[src/rtl/dac_sample_sequencer.sv]
// dac_sample_sequencer
//   Steps a frame of NUM_CHANNELS channel slots through the DAC main_state
//   phase codes, fetches one amplifier sample per slot via a req/ack
//   handshake and counts frames in timestamp.
//
// Ports
//   dataclk        in   sole clock, rising edge
//   reset          in   synchronous, active-low
//   run            in   level; start from IDLE, request stop when low
//   continuous_run in   ignore max_timestep when high
//   max_timestep   in   [31:0] frame count at which a bounded run stops
//   phase_cycles   in   [3:0] dwell cycles per phase (0 acts as 1)
//   sample_ack     in   upstream accepts sample_req, sample_data valid
//   sample_data    in   [15:0] amplifier word for current channel
//   main_state     out  [31:0] phase code
//   channel        out  [5:0] current channel slot
//   DAC_input      out  [15:0] last accepted sample
//   sample_req     out  sample request for current slot
//   sample_clk     out  high in phases 100/135/170 of channel 0
//   timestamp      out  [31:0] completed frame count
//   underflow      out  sticky: a slot ended its window without ack
//   running        out  high in RUN and DRAIN
module dac_sample_sequencer #(
  parameter int unsigned NUM_CHANNELS = 20
) (
  input  logic        dataclk,
  input  logic        reset,
  input  logic        run,
  input  logic        continuous_run,
  input  logic [31:0] max_timestep,
  input  logic [3:0]  phase_cycles,
  input  logic        sample_ack,
  input  logic [15:0] sample_data,
  output logic [31:0] main_state,
  output logic [5:0]  channel,
  output logic [15:0] DAC_input,
  output logic        sample_req,
  output logic        sample_clk,
  output logic [31:0] timestamp,
  output logic        underflow,
  output logic        running
);

  localparam int unsigned CH_W  = 6;
  localparam int unsigned PH_W  = 3;
  localparam int unsigned DW_W  = 4;

  localparam logic [31:0] MS_WAIT     = 32'd99;
  localparam logic [31:0] MS_CLK1_A   = 32'd100;
  localparam logic [31:0] MS_CLK9_D   = 32'd135;
  localparam logic [31:0] MS_CLK18_C  = 32'd170;
  localparam logic [31:0] MS_CLK27_B  = 32'd205;

  localparam logic [PH_W-1:0] PH_WAIT = 3'd0;
  localparam logic [PH_W-1:0] PH_CLK1 = 3'd1;
  localparam logic [PH_W-1:0] PH_CLK9 = 3'd2;
  localparam logic [PH_W-1:0] PH_C18  = 3'd3;
  localparam logic [PH_W-1:0] PH_LAST = 3'd4;

  localparam logic [CH_W-1:0] CH_LAST = CH_W'(NUM_CHANNELS - 1);

  typedef enum logic [1:0] {
    ST_IDLE  = 2'd0,
    ST_RUN   = 2'd1,
    ST_DRAIN = 2'd2
  } state_t;

  state_t            state;
  logic [PH_W-1:0]   phase_idx;
  logic [DW_W-1:0]   dwell;
  logic [DW_W-1:0]   pc_lat;

  logic              dwell_last_c;
  logic              slot_last_c;
  logic              frame_last_c;
  logic [31:0]       ts_inc_c;
  logic              stop_c;
  logic [PH_W-1:0]   nxt_phase_c;
  logic [CH_W-1:0]   nxt_channel_c;
  logic              nxt_sclk_c;

  // Phase index to main_state code
  function automatic logic [31:0] phase_code(input logic [PH_W-1:0] p);
    case (p)
      PH_WAIT: phase_code = MS_WAIT;
      PH_CLK1: phase_code = MS_CLK1_A;
      PH_CLK9: phase_code = MS_CLK9_D;
      PH_C18:  phase_code = MS_CLK18_C;
      default: phase_code = MS_CLK27_B;
    endcase
  endfunction

  // Position bookkeeping: where the sequencer goes on the next edge
  always_comb begin
    dwell_last_c  = (dwell == (pc_lat - 4'd1));
    slot_last_c   = dwell_last_c && (phase_idx == PH_LAST);
    frame_last_c  = slot_last_c && (channel == CH_LAST);
    ts_inc_c      = timestamp + 32'd1;
    stop_c        = !continuous_run && (ts_inc_c >= max_timestep);
    nxt_phase_c   = phase_idx;
    nxt_channel_c = channel;
    if (dwell_last_c) begin
      nxt_phase_c = (phase_idx == PH_LAST) ? PH_WAIT : PH_W'(phase_idx + 3'd1);
    end
    if (slot_last_c) begin
      nxt_channel_c = (channel == CH_LAST) ? '0 : CH_W'(channel + 6'd1);
    end
    nxt_sclk_c = (nxt_channel_c == '0) &&
                 ((nxt_phase_c == PH_CLK1) || (nxt_phase_c == PH_CLK9) ||
                  (nxt_phase_c == PH_C18));
  end

  // Sequencer FSM with registered outputs
  always_ff @(posedge dataclk) begin
    if (!reset) begin
      state      <= ST_IDLE;
      phase_idx  <= PH_WAIT;
      dwell      <= '0;
      pc_lat     <= 4'd1;
      main_state <= MS_WAIT;
      channel    <= '0;
      DAC_input  <= '0;
      sample_req <= 1'b0;
      sample_clk <= 1'b0;
      timestamp  <= '0;
      underflow  <= 1'b0;
      running    <= 1'b0;
    end else begin
      case (state)
        ST_IDLE: begin
          phase_idx  <= PH_WAIT;
          dwell      <= '0;
          main_state <= MS_WAIT;
          channel    <= '0;
          sample_req <= 1'b0;
          sample_clk <= 1'b0;
          running    <= 1'b0;
          if (run) begin
            state     <= ST_RUN;
            running   <= 1'b1;
            pc_lat    <= (phase_cycles == 4'd0) ? 4'd1 : phase_cycles;
            timestamp <= '0;
            underflow <= 1'b0;
          end
        end

        default: begin
          dwell      <= dwell_last_c ? '0 : DW_W'(dwell + 4'd1);
          phase_idx  <= nxt_phase_c;
          channel    <= nxt_channel_c;
          main_state <= phase_code(nxt_phase_c);
          sample_clk <= nxt_sclk_c;

          // Handshake: accept, time out at end of phase 170, or open at phase 100
          if (sample_req && sample_ack) begin
            DAC_input  <= sample_data;
            sample_req <= 1'b0;
          end else if (sample_req && (phase_idx == PH_C18) && dwell_last_c) begin
            sample_req <= 1'b0;
            underflow  <= 1'b1;
          end else if ((phase_idx == PH_WAIT) && dwell_last_c) begin
            sample_req <= 1'b1;
          end

          // A stop is only honoured on a frame boundary
          if (frame_last_c) begin
            timestamp <= ts_inc_c;
            if ((state == ST_DRAIN) || !run || stop_c) begin
              state      <= ST_IDLE;
              running    <= 1'b0;
              main_state <= MS_WAIT;
              channel    <= '0;
              sample_req <= 1'b0;
              sample_clk <= 1'b0;
            end
          end else if ((state == ST_RUN) && !run) begin
            state <= ST_DRAIN;
          end
        end
      endcase
    end
  end

endmodule

[config.mk]
export PLATFORM = ihp-sg13g2
export DESIGN_NAME = dac_sample_sequencer
export DESIGN_NICKNAME = d
export VERILOG_FILES = /design/src/rtl/dac_sample_sequencer.sv
export SDC_FILE = /design/constraint.sdc
export NUM_CORES = 1
export LEC_CHECK = 0
export ABC_AREA = 1
export BUFFER_PORTS_ARGS = -buffer_cell sg13g2_buf_2
export CELL_PAD_IN_SITES_DETAIL_PLACEMENT = 1
export CELL_PAD_IN_SITES_GLOBAL_PLACEMENT = 1
export CORE_MARGIN = 22
export CORE_UTILIZATION = 44
export CTS_BUF_LIST = sg13g2_buf_8
export DETAILED_ROUTE_END_ITERATION = 6
export PLACE_DENSITY = 0.86
export RECOVER_POWER = 50
export REMOVE_ABC_BUFFERS = 1
export SLEW_MARGIN = 20
export SYNTH_ARGS = -nofsm -noshare
export SYNTH_HDL_FRONTEND = slang
export SYNTH_SLANG_ARGS = --single-unit
[constraint.sdc]
create_clock -name dataclk -period 6.8 [get_ports dataclk]
set_input_delay 0.34 -clock dataclk [delete_from_list [all_inputs] [get_ports dataclk]]
set_output_delay 0.34 -clock dataclk [all_outputs]
set_load 0.01 [all_outputs]
== Word level (Yosys, flattened, before mapping) ==
Cells that the tools add are included.
Storage, ports and cells
  register bits after elaboration: 103
  input bits: 57
  output and inout port bits: 90
  word-level logic and storage cells: 97
Cells by class
  add/subtract/negate cells: 5
  $lt $le $gt $ge: 1
  equal/unequal tests: 12
  muxes and demuxes: 33
  bitwise gates (word level): 2
  reduce and logical (&&, ||, !) cells: 32
Operators with widths (number)
  2-to-1 mux 32 bit: 5
  adder 32 x 1 -> 32 bit, second input constant: 1
  >= comparator 32 bit: 1
  case mux 8 bit (4 select lines): 1
  2-to-1 mux 6 bit: 4
  2-to-1 mux 1 bit: 15
  2-to-1 mux 2 bit: 5
  == test 3 x 2 -> 1 bit, second input constant: 3
  logical AND 1 bit: 9
  AND reduction 2 bit: 4
  adder 6 x 1 -> 6 bit, second input constant: 1
  == test 6 x 5 -> 1 bit, second input constant: 1
  logical NOT 3 bit: 2
  logical NOT 6 bit: 1
  2-to-1 mux 3 bit: 2
  AND reduction 3 bit: 2
  nonzero test 2 bit: 3
  adder 4 x 1 -> 4 bit, second input constant: 1
  == test 4 bit: 1
  logical NOT 4 bit: 1
  logical OR 1 bit: 4
  2-to-1 mux 4 bit: 1
  subtractor 4 x 1 -> 4 bit, second input constant: 1
  adder 3 x 1 -> 3 bit, second input constant: 1
  other kinds (13): 15

== Longest topological paths before layout ==
Gate-level depths: netlist of run 1.
  depth after elaboration: 9
  depth in mapped cells: 37
  gate-level depth less buffers: 36

== Least setup slack after synthesis of run 1 ==
Ideal clock, no wire load.
  kind: register to register
  from: register timestamp[0]
  to: register state[0]
  library setup time: 0.124 ns
  data arrival time: 2.753 ns
  data required time: 6.676 ns
  path slack: 3.922 ns
  stages on the path, launching flop included: 24
  buffers on the path: 1
  period minus slack after synthesis: 2.878 ns
  path through: dfrbpq_1 buf_8 nand3_1 nor3_2 nand4_1 nor3_2 nand4_1 nor3_2 nand4_1 nor3_2 nand4_1 nor3_2 nand4_1 nand2_2 nor2_2 a21oi_2 nand2_1 nand2_1 nand3_1 nand2_2 nand4_1 nand2_2 nand2_2 a21oi_2
On the way
  cells in the longest elaborated chain, start to end: 6
Ends and longest elaborated chain
  from (decl): RTL line 39  | output logic [31:0] timestamp,
  from (signal assigned): RTL line 167  | timestamp <= ts_inc_c;
  adder 32 x 1 -> 32 bit: RTL line 98  | ts_inc_c = timestamp + 32'd1;
  >= comparator 32 bit: RTL line 99  | stop_c = !continuous_run && (ts_inc_c >= max_timestep);
  logical AND 1 bit: RTL line 99
  logical OR 1 bit: RTL line 168  | if ((state == ST_DRAIN) || !run || stop_c) begin
  != test 3 x 1 -> 1 bit (no source line)
  AND reduction 3 bit (no source line)
  to (signal assigned): RTL line 116  | state <= ST_IDLE;
  to (signal assigned): RTL line 169  | state <= ST_IDLE;
  to (signal assigned): RTL line 177  | state <= ST_DRAIN;
  to (decl): RTL line 68  | state_t state;
Every way passes these cells.
A chain may end at the register's enable or synchronous reset.

== Worst setup path after layout of run 1 ==
  from: register timestamp[0]
  to: register state[1]
The elaborated chain is that of the path after synthesis.

==> results.sh, run 1 <==
export IMPL_nets=920
export IMPL_p_sw_share_pct=16.9
export IMPL_ant_nets=0
export IMPL_fin_setup_tns_ps=0
export IMPL_synth_seq_cells=78
export IMPL_pre_cts_slack_ps=3400
export IMPL_synth_area_um2=8500
export IMPL_power_leakage_nw=464
export IMPL_ys_types=28
export IMPL_cp_max_fo=7
export IMPL_fp_dieW_um=183
export IMPL_grt_max_degree=17
export IMPL_hold_class="input port to register"
export IMPL_critPathRequiredTime_ps=6900
export IMPL_period_minus_slack_ps=3450
export IMPL_fin_skew_ps=3.97
export IMPL_hpwlAfterDp_mm=16.8
export IMPL_core_area_um2=18900
export IMPL_syn_inst=645
export IMPL_start_util_pct=45.0
export IMPL_htreeDepth=4
export IMPL_drt_iter0_markers=185
export IMPL_cp_num_buf_inv=1
export IMPL_path_clk_slew_ps=30
export IMPL_max_cap_violations=0
export IMPL_insertedDiodeCount=0
export IMPL_rrSetupSlack_ps=3350
export IMPL_yosysTopAreaCellShare_pct=45.0
export IMPL_crit_family="simple AND/OR/NAND/NOR gates"
export IMPL_drc=0
export IMPL_powerDensity_nw_per_um2=96.5
export IMPL_area_delta_synth_final_pct=22.9
export IMPL_drt_pass1_iter_count=4
export IMPL_grt_pass1_vias=4744
export IMPL_fin_util_pct=55.3
export IMPL_slowest_delay_ps=250
export IMPL_worstSetupStartpointType="register"
export IMPL_drive_above_1_share_pct=10.9
export IMPL_tap_cells=0
export IMPL_violations="fanout limit"
export IMPL_path_cells="nand2_1 -> nor3_1 -> nand4_1 -> nor3_1 -> nand4_1 -> nor3_1 -> nand4_1 -> nor3_1 -> nand4_1 -> nor3_2 -> nand3_1 -> nor2_1 -> nand3_1 -> nand2_1 -> inv_2 -> a21oi_2 -> nand2_1 -> nand2_1 -> nand3_1 -> nand2_2 -> nand4_1 -> nand2_2 -> nand2_2 -> a21oi_2"
export IMPL_drv_fanout=1
export IMPL_r2r_end="state[1]"
export IMPL_track_usage_pct=8.29
export IMPL_crit_slowest_cell="dfrbpq_1"
export IMPL_synth_ff_type="dfrbpq_1"
export IMPL_io_buffer_count=121
export IMPL_pwr_share_clk_pct=30.1
export IMPL_fp_dieArea_um2=33500
export IMPL_max_clock_freq_mhz=290
export IMPL_switchingPower_mw=0.170
export IMPL_wl_per_cell_um=23.3
export IMPL_cts_tree="built"
export IMPL_fin_crit_sh_pct=50.8
export IMPL_relSlewSlack_pct=79.9
export IMPL_clock_tree_root_cell="buf_8"
export IMPL_grt_ovfl_total=0
export IMPL_slew_viol_final=0
export IMPL_endpoint_kind="register"
export IMPL_std_cell_rows=36
export IMPL_setup_viol=0
export IMPL_tightest_slew_ps=503
export IMPL_synth_warnings=1
export IMPL_p_int_mw=0.836
export IMPL_cp_arrival_ps=3550
export IMPL_synth_top_cells_by_area="dfrbpq_1, nand2_1, a21oi_1"
export IMPL_outcome="finished, violations left"
export IMPL_power_mw=1.01
export IMPL_layout_cells_non_filler=863
export IMPL_peakVddDrop_mv=2.05
export IMPL_antenna_found_initial=0
export IMPL_ios=147
export IMPL_combPwrFrac_pct=6.9
export IMPL_syn_avg_cell_area_um2=13.2
export IMPL_reg2reg_depth=24
export IMPL_startpoint="timestamp[0]"
export IMPL_min_path_cells=3
export IMPL_place_inst=844
export IMPL_hold_viol=0
export IMPL_cts_hold_buf=0
export IMPL_p_seq_share_pct=63.0
export IMPL_seq_area_frac_synth_pct=45.0
export IMPL_routed_wl_mm=20.1
export IMPL_num_vias=4479
export IMPL_cts_made_buffers=17
export IMPL_hold_start="sample_data[11]"
export IMPL_max_clock_path_buffers=2
export IMPL_cts_resized_gates=0
export IMPL_r2r_start="timestamp[0]"
export IMPL_path_common_cell="nand4_1"
export IMPL_fillers=1465
export IMPL_hold_end="DAC_input[11]"
export IMPL_yosysTopAreaCell="dfrbpq_1"
export IMPL_fin_ws_ps=3350
export IMPL_rsz0062_at_grt="no"
export IMPL_dieHeight_um=183
export IMPL_path_class="register to register"
export IMPL_numClockSinks=78
export IMPL_cts_setup_buffers=0
export IMPL_clock_latency_ps=220
export IMPL_gp_congestion=0.571
export IMPL_via_per_inst=5.19
export IMPL_grt_pass1_wl_mm=31.8
[metrics by stage]
stage,hold WS [ps],instance area (um^2)
2_1_floorplan,265,8900
3_3_place_gp,285,10100
3_5_place_dp,300,10100
4_1_cts,264,10600
5_1_grt,259,10400
6_report,279,10400
[placed cells by master (no fill, tap or decap)]
cell	instances
a21oi_2	4
buf_1	85
nor3_2	6
inv_2	2
a21o_1	2
tiehi	78
nand3_1	16
dfrbpq_1	78
o21ai_1	32
nor4_1	1
inv_1	106
a22oi_1	11
xor2_1	2
xnor2_1	28
a21oi_1	75
nor3_1	17
nor2_1	59
and2_1	2
nor2_2	1
buf_2	56
nand2_2	7
nand4_1	14
nand3b_1	1
buf_8	17
nand2b_1	11
nand2_1	123
nor2b_1	3
tielo	25
nand2b_2	1
[cell type report]
| type | count | area [um^2] | area share, % |
|---|---|---|---|
| Clock buffer | 17 | 401 | 3.84 |
| Multi-Input combinational cell | 416 | 3750 | 35.9 |
| Tie cell | 103 | 748 | 7.16 |
| Inverter | 106 | 581 | 5.56 |
| Timing Repair Buffer | 141 | 1120 | 10.8 |
| Sequential cell | 78 | 3820 | 36.6 |
| Clock inverter | 2 | 10.9 | 0.104 |
[routing by layer]
metal	vias to the layer above	part of all wire (%)	global-route usage, %	wire length (um)
Metal5	-	0	0	0
Metal3	72	41	12.1	8250
Metal2	1987	57	22.1	11400
Metal1	2420	-	-	-
Metal4	0	2.1	0.149	423
[cells in the mapped netlist (2+ instances only)]
| library cell | number |
|---|---|
| inv_1 | 104 |
| nor2b_1 | 3 |
| nand2_1 | 123 |
| a21oi_1 | 75 |
| nand4_1 | 14 |
| xnor2_1 | 28 |
| o21ai_1 | 32 |
| a22oi_1 | 11 |
| inv_2 | 2 |
| nand2b_1 | 11 |
| buf_1 | 42 |
| and2_1 | 2 |
| dfrbpq_1 | 78 |
| nor3_2 | 6 |
| a21oi_2 | 4 |
| nor2_1 | 59 |
| nand2_2 | 7 |
| xor2_1 | 2 |
| nor3_1 | 17 |
| nand3_1 | 16 |
| a21o_1 | 2 |
[power groups by stage]
stage               Combinational (mW)  Clock, mW  Sequential, mW
finish                          0.0697      0.303           0.635
global placement                0.0662          0           0.640
detailed placement              0.0687          0           0.640
floorplan                       0.0375          0           0.640
global route                    0.0793      0.330           0.635
CTS                             0.0693      0.312           0.635
[worst max-delay path by stage]
stage                     cells past startpoint       end
after floorplan                              22  state[0]
final                                        24  state[1]
after detailed placement                     24  state[1]
after CTS                                    24  state[0]
after global routing                         24  state[0]
after global placement                       21  state[1]
[kinds of logic (layout without fill, tap and decap cells)]
group / after synthesis / count (layout) / share of synthesized area (%)
AND/OR/NAND/NOR: 262 / 262 / 25.2
buffers and inverters: 149 / 266 / 10.7
AO/OA/AOI/OAI: 124 / 124 / 13.8
flip-flops: 78 / 78 / 45.0
other: 2 / 103 / 0.171
XOR/XNOR: 30 / 30 / 5.13
[sequential cells by signal (all words and copies together) (netlist names)]
signal	flops
phase_idx	3
timestamp	32
state	2
channel	6
running	1
sample_req	1
dwell	4
main_state	7
sample_clk	1
DAC_input	16
underflow	1
pc_lat	4
[worst reg2reg max path, stage delays in order, from the launching register on]
cell and delay (ps):
dfrbpq_1 250, nand2_1 100, nor3_1 180, nand4_1 240, nor3_1 190, nand4_1 230
nor3_1 140, nand4_1 190, nor3_1 180, nand4_1 220, nor3_2 190, nand3_1 170
nor2_1 100, nand3_1 190, nand2_1 90, inv_2 40, a21oi_2 70, nand2_1 70
nand2_1 40, nand3_1 90, nand2_2 50, nand4_1 110, nand2_2 70, nand2_2 50
a21oi_2 60
Power figures use the tool's default switching activity.
==> run 2: changes to the inputs <==
ABC_AREA = 0   (was 1)
CORE_UTILIZATION = 43   (was 44)
PLACE_DENSITY = 0.8   (was 0.86)
clock period = 3.29 ns   (was 6.8 ns; I/O delays follow)
==> results.sh, run 2 <==
export IMPL_cp_max_fo=8
export IMPL_hold_slack_ps=105
export IMPL_fp_dieW_um=203
export IMPL_hold_class="input port to register"
export IMPL_cts_hold_buf=0
export IMPL_p_sw_share_pct=17.7
export IMPL_hold_viol=0
export IMPL_clock_tree_root_cell="buf_8"
export IMPL_path_class="register to register"
export IMPL_yosysTopAreaCell="dfrbpq_1"
export IMPL_grt_max_degree=17
export IMPL_routed_wl_mm=26.5
export IMPL_grt_pass1_vias=6399
export IMPL_layout_common_cells="buf_1, nor2_1, dfrbpq_1, tiehi, o21ai_1"
export IMPL_wl_per_cell_um=26.1
export IMPL_ios=147
export IMPL_rsz0062_at_grt="no"
export IMPL_syn_inst=817
export IMPL_via_per_inst=5.91
export IMPL_synth_ff_type="dfrbpq_1"
export IMPL_syn_avg_cell_area_um2=13.3
export IMPL_hold_start="sample_data[5]"
export IMPL_antenna_found_initial=0
export IMPL_setup_viol=0
export IMPL_area_delta_synth_final_pct=14.5
export IMPL_synth_area_um2=10900
export IMPL_dieHeight_um=203
export IMPL_pre_cts_slack_ps=749
export IMPL_top_regs="timestamp x32, DAC_input x16, main_state x7"
export IMPL_ys_types=35
export IMPL_drt_pass1_iter_count=4
export IMPL_cts_resized_gates=0
export IMPL_cp_arrival_ps=2650
export IMPL_r2r_end="timestamp[11]"
export IMPL_clock_latency_ps=240
export IMPL_ant_nets=0
export IMPL_max_clock_freq_mhz=394
export IMPL_fin_crit_sh_pct=77.1
export IMPL_gp_congestion=0.548
export IMPL_layout_commonest_cell="buf_1"
export IMPL_switchingPower_mw=0.375
export IMPL_endpoint_kind="register"
export IMPL_outcome="finished, violations left"
export IMPL_fp_dieArea_um2=41200
export IMPL_insertedDiodeCount=0
export IMPL_synth_warnings=1
export IMPL_rrSetupSlack_ps=750
export IMPL_drv_fanout=1
export IMPL_cts_setup_buffers=0
export IMPL_power_leakage_nw=701
export IMPL_relSlewSlack_pct=78.8
export IMPL_max_cap_violations=0
export IMPL_synth_most_common_cell="nor2_1"
export IMPL_worstSetupStartpointType="register"
export IMPL_largest_register="timestamp"
export IMPL_tap_cells=0
export IMPL_peakVddDrop_mv=3.98
export IMPL_nets=1071
export IMPL_start_util_pct=44.1
export IMPL_grt_ovfl_total=0
export IMPL_critPathRequiredTime_ps=3400
export IMPL_yosysTopAreaCellShare_pct=35.2
export IMPL_hold_end="DAC_input[5]"
export IMPL_io_buffer_count=121
export IMPL_min_path_cells=3
export IMPL_num_vias=5992
export IMPL_slew_viol_final=0
export IMPL_reg2reg_depth=12
export IMPL_numClockSinks=78
export IMPL_r2r_start="pc_lat[0]"
export IMPL_powerDensity_nw_per_um2=170
export IMPL_fin_ws_ps=754
export IMPL_drc=0
export IMPL_grt_pass1_wl_mm=41.8
export IMPL_track_usage_pct=8.63
export IMPL_cts_tree="built"
export IMPL_drive_above_1_share_pct=7.79
export IMPL_htreeDepth=4
export IMPL_synth_top_cells_by_area="dfrbpq_1, o21ai_1, nor2_1"
export IMPL_violations="fanout limit"
export IMPL_synth_seq_cells=78
export IMPL_p_int_mw=1.74
export IMPL_seq_area_frac_synth_pct=35.2
export IMPL_fin_skew_ps=13.4
export IMPL_yosys_top_cells_count="nor2_1, dfrbpq_1, o21ai_1, a21oi_1, buf_1"
export IMPL_path_clk_slew_ps=30
export IMPL_pwr_share_clk_pct=30.2
export IMPL_combPwrFrac_pct=8.3
export IMPL_cts_made_buffers=17
export IMPL_largest_register_ffs=32
export IMPL_core_area_um2=24600
export IMPL_p_seq_share_pct=61.5
export IMPL_period_minus_slack_ps=2540
export IMPL_fin_setup_tns_ps=0
export IMPL_max_clock_path_buffers=2
export IMPL_std_cell_rows=41
export IMPL_hpwlAfterDp_mm=21.7
export IMPL_tightest_slew_ps=531
export IMPL_drt_iter0_markers=275
run 2: cell count changes in the layout (fill, tap and decap cells not counted), sizes merged, moves of 23 or more:
cell    delta
nor2      +32
nand2     -75
buf       +40
o21ai     +44
and2      +23
nand2b    +23
inv       -74
run 2: cell families (layout without fill, tap and decap cells):
family	count (synthesis)	in the layout	synth area share, %
AOI/OAI and AO/OA	194	194	17.5
xor gates and xnor gates	26	26	3.47
buffers and inverters	136	232	10.7
DFF	78	78	35.2
muxes	9	9	1.50
other	2	103	0.134
and+or+nand+nor	372	372	31.6
run 2: worst max-delay path by stage:
stage | startpoint | end | slack [ps] | cells past startpoint
6_report | pc_lat[0] | timestamp[11] | 750 | 12
5_1_grt | pc_lat[1] | timestamp[11] | 510 | 12
4_1_cts | pc_lat[1] | timestamp[11] | 720 | 12
3_5_place_dp | pc_lat[1] | timestamp[11] | 750 | 12
3_3_place_gp | pc_lat[1] | timestamp[11] | 840 | 12
2_1_floorplan | pc_lat[1] | timestamp[10] | 490 | 10
run 2: final cells by class:
cell class              instances  area (um^2)
clock buffers                  17          401
clock inverters                 2         10.9
fillers                      1868        12200
inverters                      32          174
multi-input cells             601         5870
flip-flops and latches         78         3820
tie cells                     103          748
repair buffers                181         1420
run 2: through the flow:
stage               utilization (%)  cell area, um^2  power (mW)  std cells
floorplan                         -            10600        1.41        814
global placement               49.3            12100        1.48        995
detailed placement             49.3            12100        1.48        995
CTS                            51.0            12600        2.12       1014
global route                   50.5            12400        2.19       1014
finish                         50.5            12400        2.11       1014
run 2: power by group through the flow:
stage / Clock [mW] / Sequential, mW / Combinational [mW]
floorplan: 0 / 1.31 / 0.101
global placement: 0 / 1.31 / 0.169
detailed placement: 0 / 1.31 / 0.171
CTS: 0.654 / 1.30 / 0.172
global route: 0.688 / 1.30 / 0.198
finish: 0.638 / 1.30 / 0.175
run 2: worst max-delay path: stages (launching register included):
cell	delay [ps]
dfrbpq_1	210
nor3_1	150
xnor2_1	110
nor4_1	360
and2_1	210
and3_1	170
nand4_1	330
buf_1	230
buf_1	180
buf_1	170
nor4_1	180
a21oi_1	60
nor2_1	60
run 2: layer usage:
| layer | routed length, um | part of all wire (%) | track usage [%] | vias up |
|---|---|---|---|---|
| Metal5 | 4 | 0.015 | 0 | - |
| Metal4 | 420 | 1.6 | 0.0641 | 2 |
| Metal3 | 11600 | 44 | 13.7 | 65 |
| Metal2 | 14500 | 55 | 21.6 | 2755 |
| Metal1 | - | - | - | 3170 |
==> run 3: changes to the inputs <==
CORE_UTILIZATION = 39   (was 43)
PLACE_DENSITY = 0.76   (was 0.8)
clock period = 2.1 ns   (was 3.29 ns; I/O delays follow)
==> results.sh, run 3 (synthesis gave the netlist of run 2 again) <==
export IMPL_drt_pass1_iter_count=4
export IMPL_grt_pass1_vias=6479
export IMPL_slew_viol_final=0
export IMPL_fin_area_um2=12900
export IMPL_wl_metal2_mm=14.8
export IMPL_ant_nets=0
export IMPL_cts_hold_buf=0
export IMPL_largest_register_ffs=32
export IMPL_route_metal4_wl_um=414
export IMPL_outcome="finished, violations left"
export IMPL_layout_commonest_cell="buf_1"
export IMPL_start_util_pct=40.2
export IMPL_hpwlAfterDp_mm=22.4
export IMPL_std_cell_rows=43
export IMPL_drt_iter0_markers=251
export IMPL_p_sw_share_pct=17.6
export IMPL_fin_setup_tns_ps=0
export IMPL_area_delta_synth_final_pct=19.0
export IMPL_cts_made_buffers=17
export IMPL_tap_cells=0
export IMPL_violations="fanout limit"
export IMPL_via_per_inst=5.75
export IMPL_grt_pass1_wl_mm=42.0
export IMPL_wl_metal3_mm=12.2
export IMPL_nets=1121
export IMPL_r2r_start="timestamp[6]"
export IMPL_wl_per_cell_um=25.8
export IMPL_combPwrFrac_pct=8.5
export IMPL_peakVddDrop_mv=5.40
export IMPL_switchingPower_mw=0.583
export IMPL_fin_skew_ps=9.44
export IMPL_numClockSinks=78
export IMPL_ios=147
export IMPL_max_clock_freq_mhz=502
export IMPL_htreeDepth=4
export IMPL_path_clk_slew_ps=30
export IMPL_rsz0062_at_grt="yes"
export IMPL_powerDensity_nw_per_um2=256
export IMPL_layout_common_cells="buf_1, nor2_1, tiehi, buf_2, o21ai_1"
export IMPL_path_class="register to register"
export IMPL_clock_tree_root_cell="buf_8"
export IMPL_endpoint_kind="register"
export IMPL_tightest_slew_ps=311
export IMPL_dieHeight_um=211
export IMPL_grt_ovfl_total=0
export IMPL_worstSetupStartpointType="register"
export IMPL_track_usage_pct=8.11
export IMPL_p_int_mw=2.73
export IMPL_pwr_share_clk_pct=30.0
export IMPL_cp_arrival_ps=2090
export IMPL_relSlewSlack_pct=87.6
export IMPL_insertedDiodeCount=0
export IMPL_placed_cell_area_um2=12400
export IMPL_grt_max_degree=17
export IMPL_hold_start="sample_data[8]"
export IMPL_hold_viol=0
export IMPL_num_vias=6116
export IMPL_largest_register="timestamp"
export IMPL_hold_class="input port to register"
export IMPL_setup_viol=0
export IMPL_fp_dieW_um=211
export IMPL_fin_util_pct=47.8
export IMPL_antenna_found_initial=0
export IMPL_fp_dieArea_um2=44500
export IMPL_drive_above_1_share_pct=10.7
export IMPL_clock_latency_ps=230
export IMPL_gp_congestion=0.539
export IMPL_p_seq_share_pct=61.5
export IMPL_drv_fanout=1
export IMPL_max_cap_violations=0
export IMPL_startpoint="timestamp[6]"
export IMPL_routed_wl_mm=27.4
export IMPL_core_area_um2=27100
export IMPL_top_regs="timestamp x32, DAC_input x16, main_state x7"
export IMPL_power_leakage_nw=828
export IMPL_critPathRequiredTime_ps=2200
export IMPL_cp_max_fo=8
export IMPL_max_clock_path_buffers=2
export IMPL_period_minus_slack_ps=1990
export IMPL_fin_crit_sh_pct=94.8
export IMPL_drc=0
export IMPL_io_buffer_count=121
export IMPL_cts_tree="built"
-- run 3: cell count changes in the layout (fill, tap and decap cells not counted), sizes merged --
cell and delta:
buf +50
-- run 3: layout make-up --
type	instances	area, um^2
sequential	78	3830
timing repair buffer	231	1890
tie	103	748
inverter	32	174
multi-input combinational	601	5890
fill	2042	14100
clock inverter	2	10.9
clock buffer	17	401
-- run 3: worst paths after layout --
path                            depth (start not counted)  slack (ps)           end
worst max-delay path                                   12         110       running
worst min-delay path                                    3          40  DAC_input[8]
worst max register to register                         12         110       running
worst min register to register                          2         300  DAC_input[7]
-- run 3: critical path, stage by stage (launching register included) --
cell and delay, ps:
dfrbpq_1 200, and4_2 200, buf_8 90, buf_1 100
nand3_1 130, o21ai_1 120, nand4_1 170, a221oi_1 190
a21o_1 150, nand4_1 120, o21ai_1 150, and4_1 180
nor4_1 50
-- run 3: power by group through the flow --
stage               clock, mW  sequential, mW  combinational (mW)
finish                  0.993            2.04               0.281
global route             1.08            2.04               0.318
CTS                      1.03            2.03               0.276
detailed placement          0            2.05               0.275
global placement            0            2.05               0.271
floorplan                   0            2.05               0.158
-- run 3: stage by stage --
stage          total power, mW  std cells  hold WS [ps]  setup WS, ps
4_1_cts                   3.34       1049          18.5          10.5
2_1_floorplan             2.21        814           170          -699
5_1_grt                   3.44       1064          3.15         -32.4
3_3_place_gp              2.32       1029           276          20.1
6_report                  3.31       1064          39.7           110
3_5_place_dp              2.33       1029           280         -25.3
-- run 3: repair_timing --
item | CTS | global route
setup endpoints to repair | 2 | 16
setup buffers | 1 | 15
pin swaps | 0 | 25
gates resized for setup | 1 | 21
-- run 3: per-layer routing --
layer	global-route usage (%)	share of wire [%]	vias up
Metal2	20.1	54	2791
Metal3	13.1	45	62
Metal4	0	1.5	0
Metal5	0	0	-
Metal1	-	-	3263
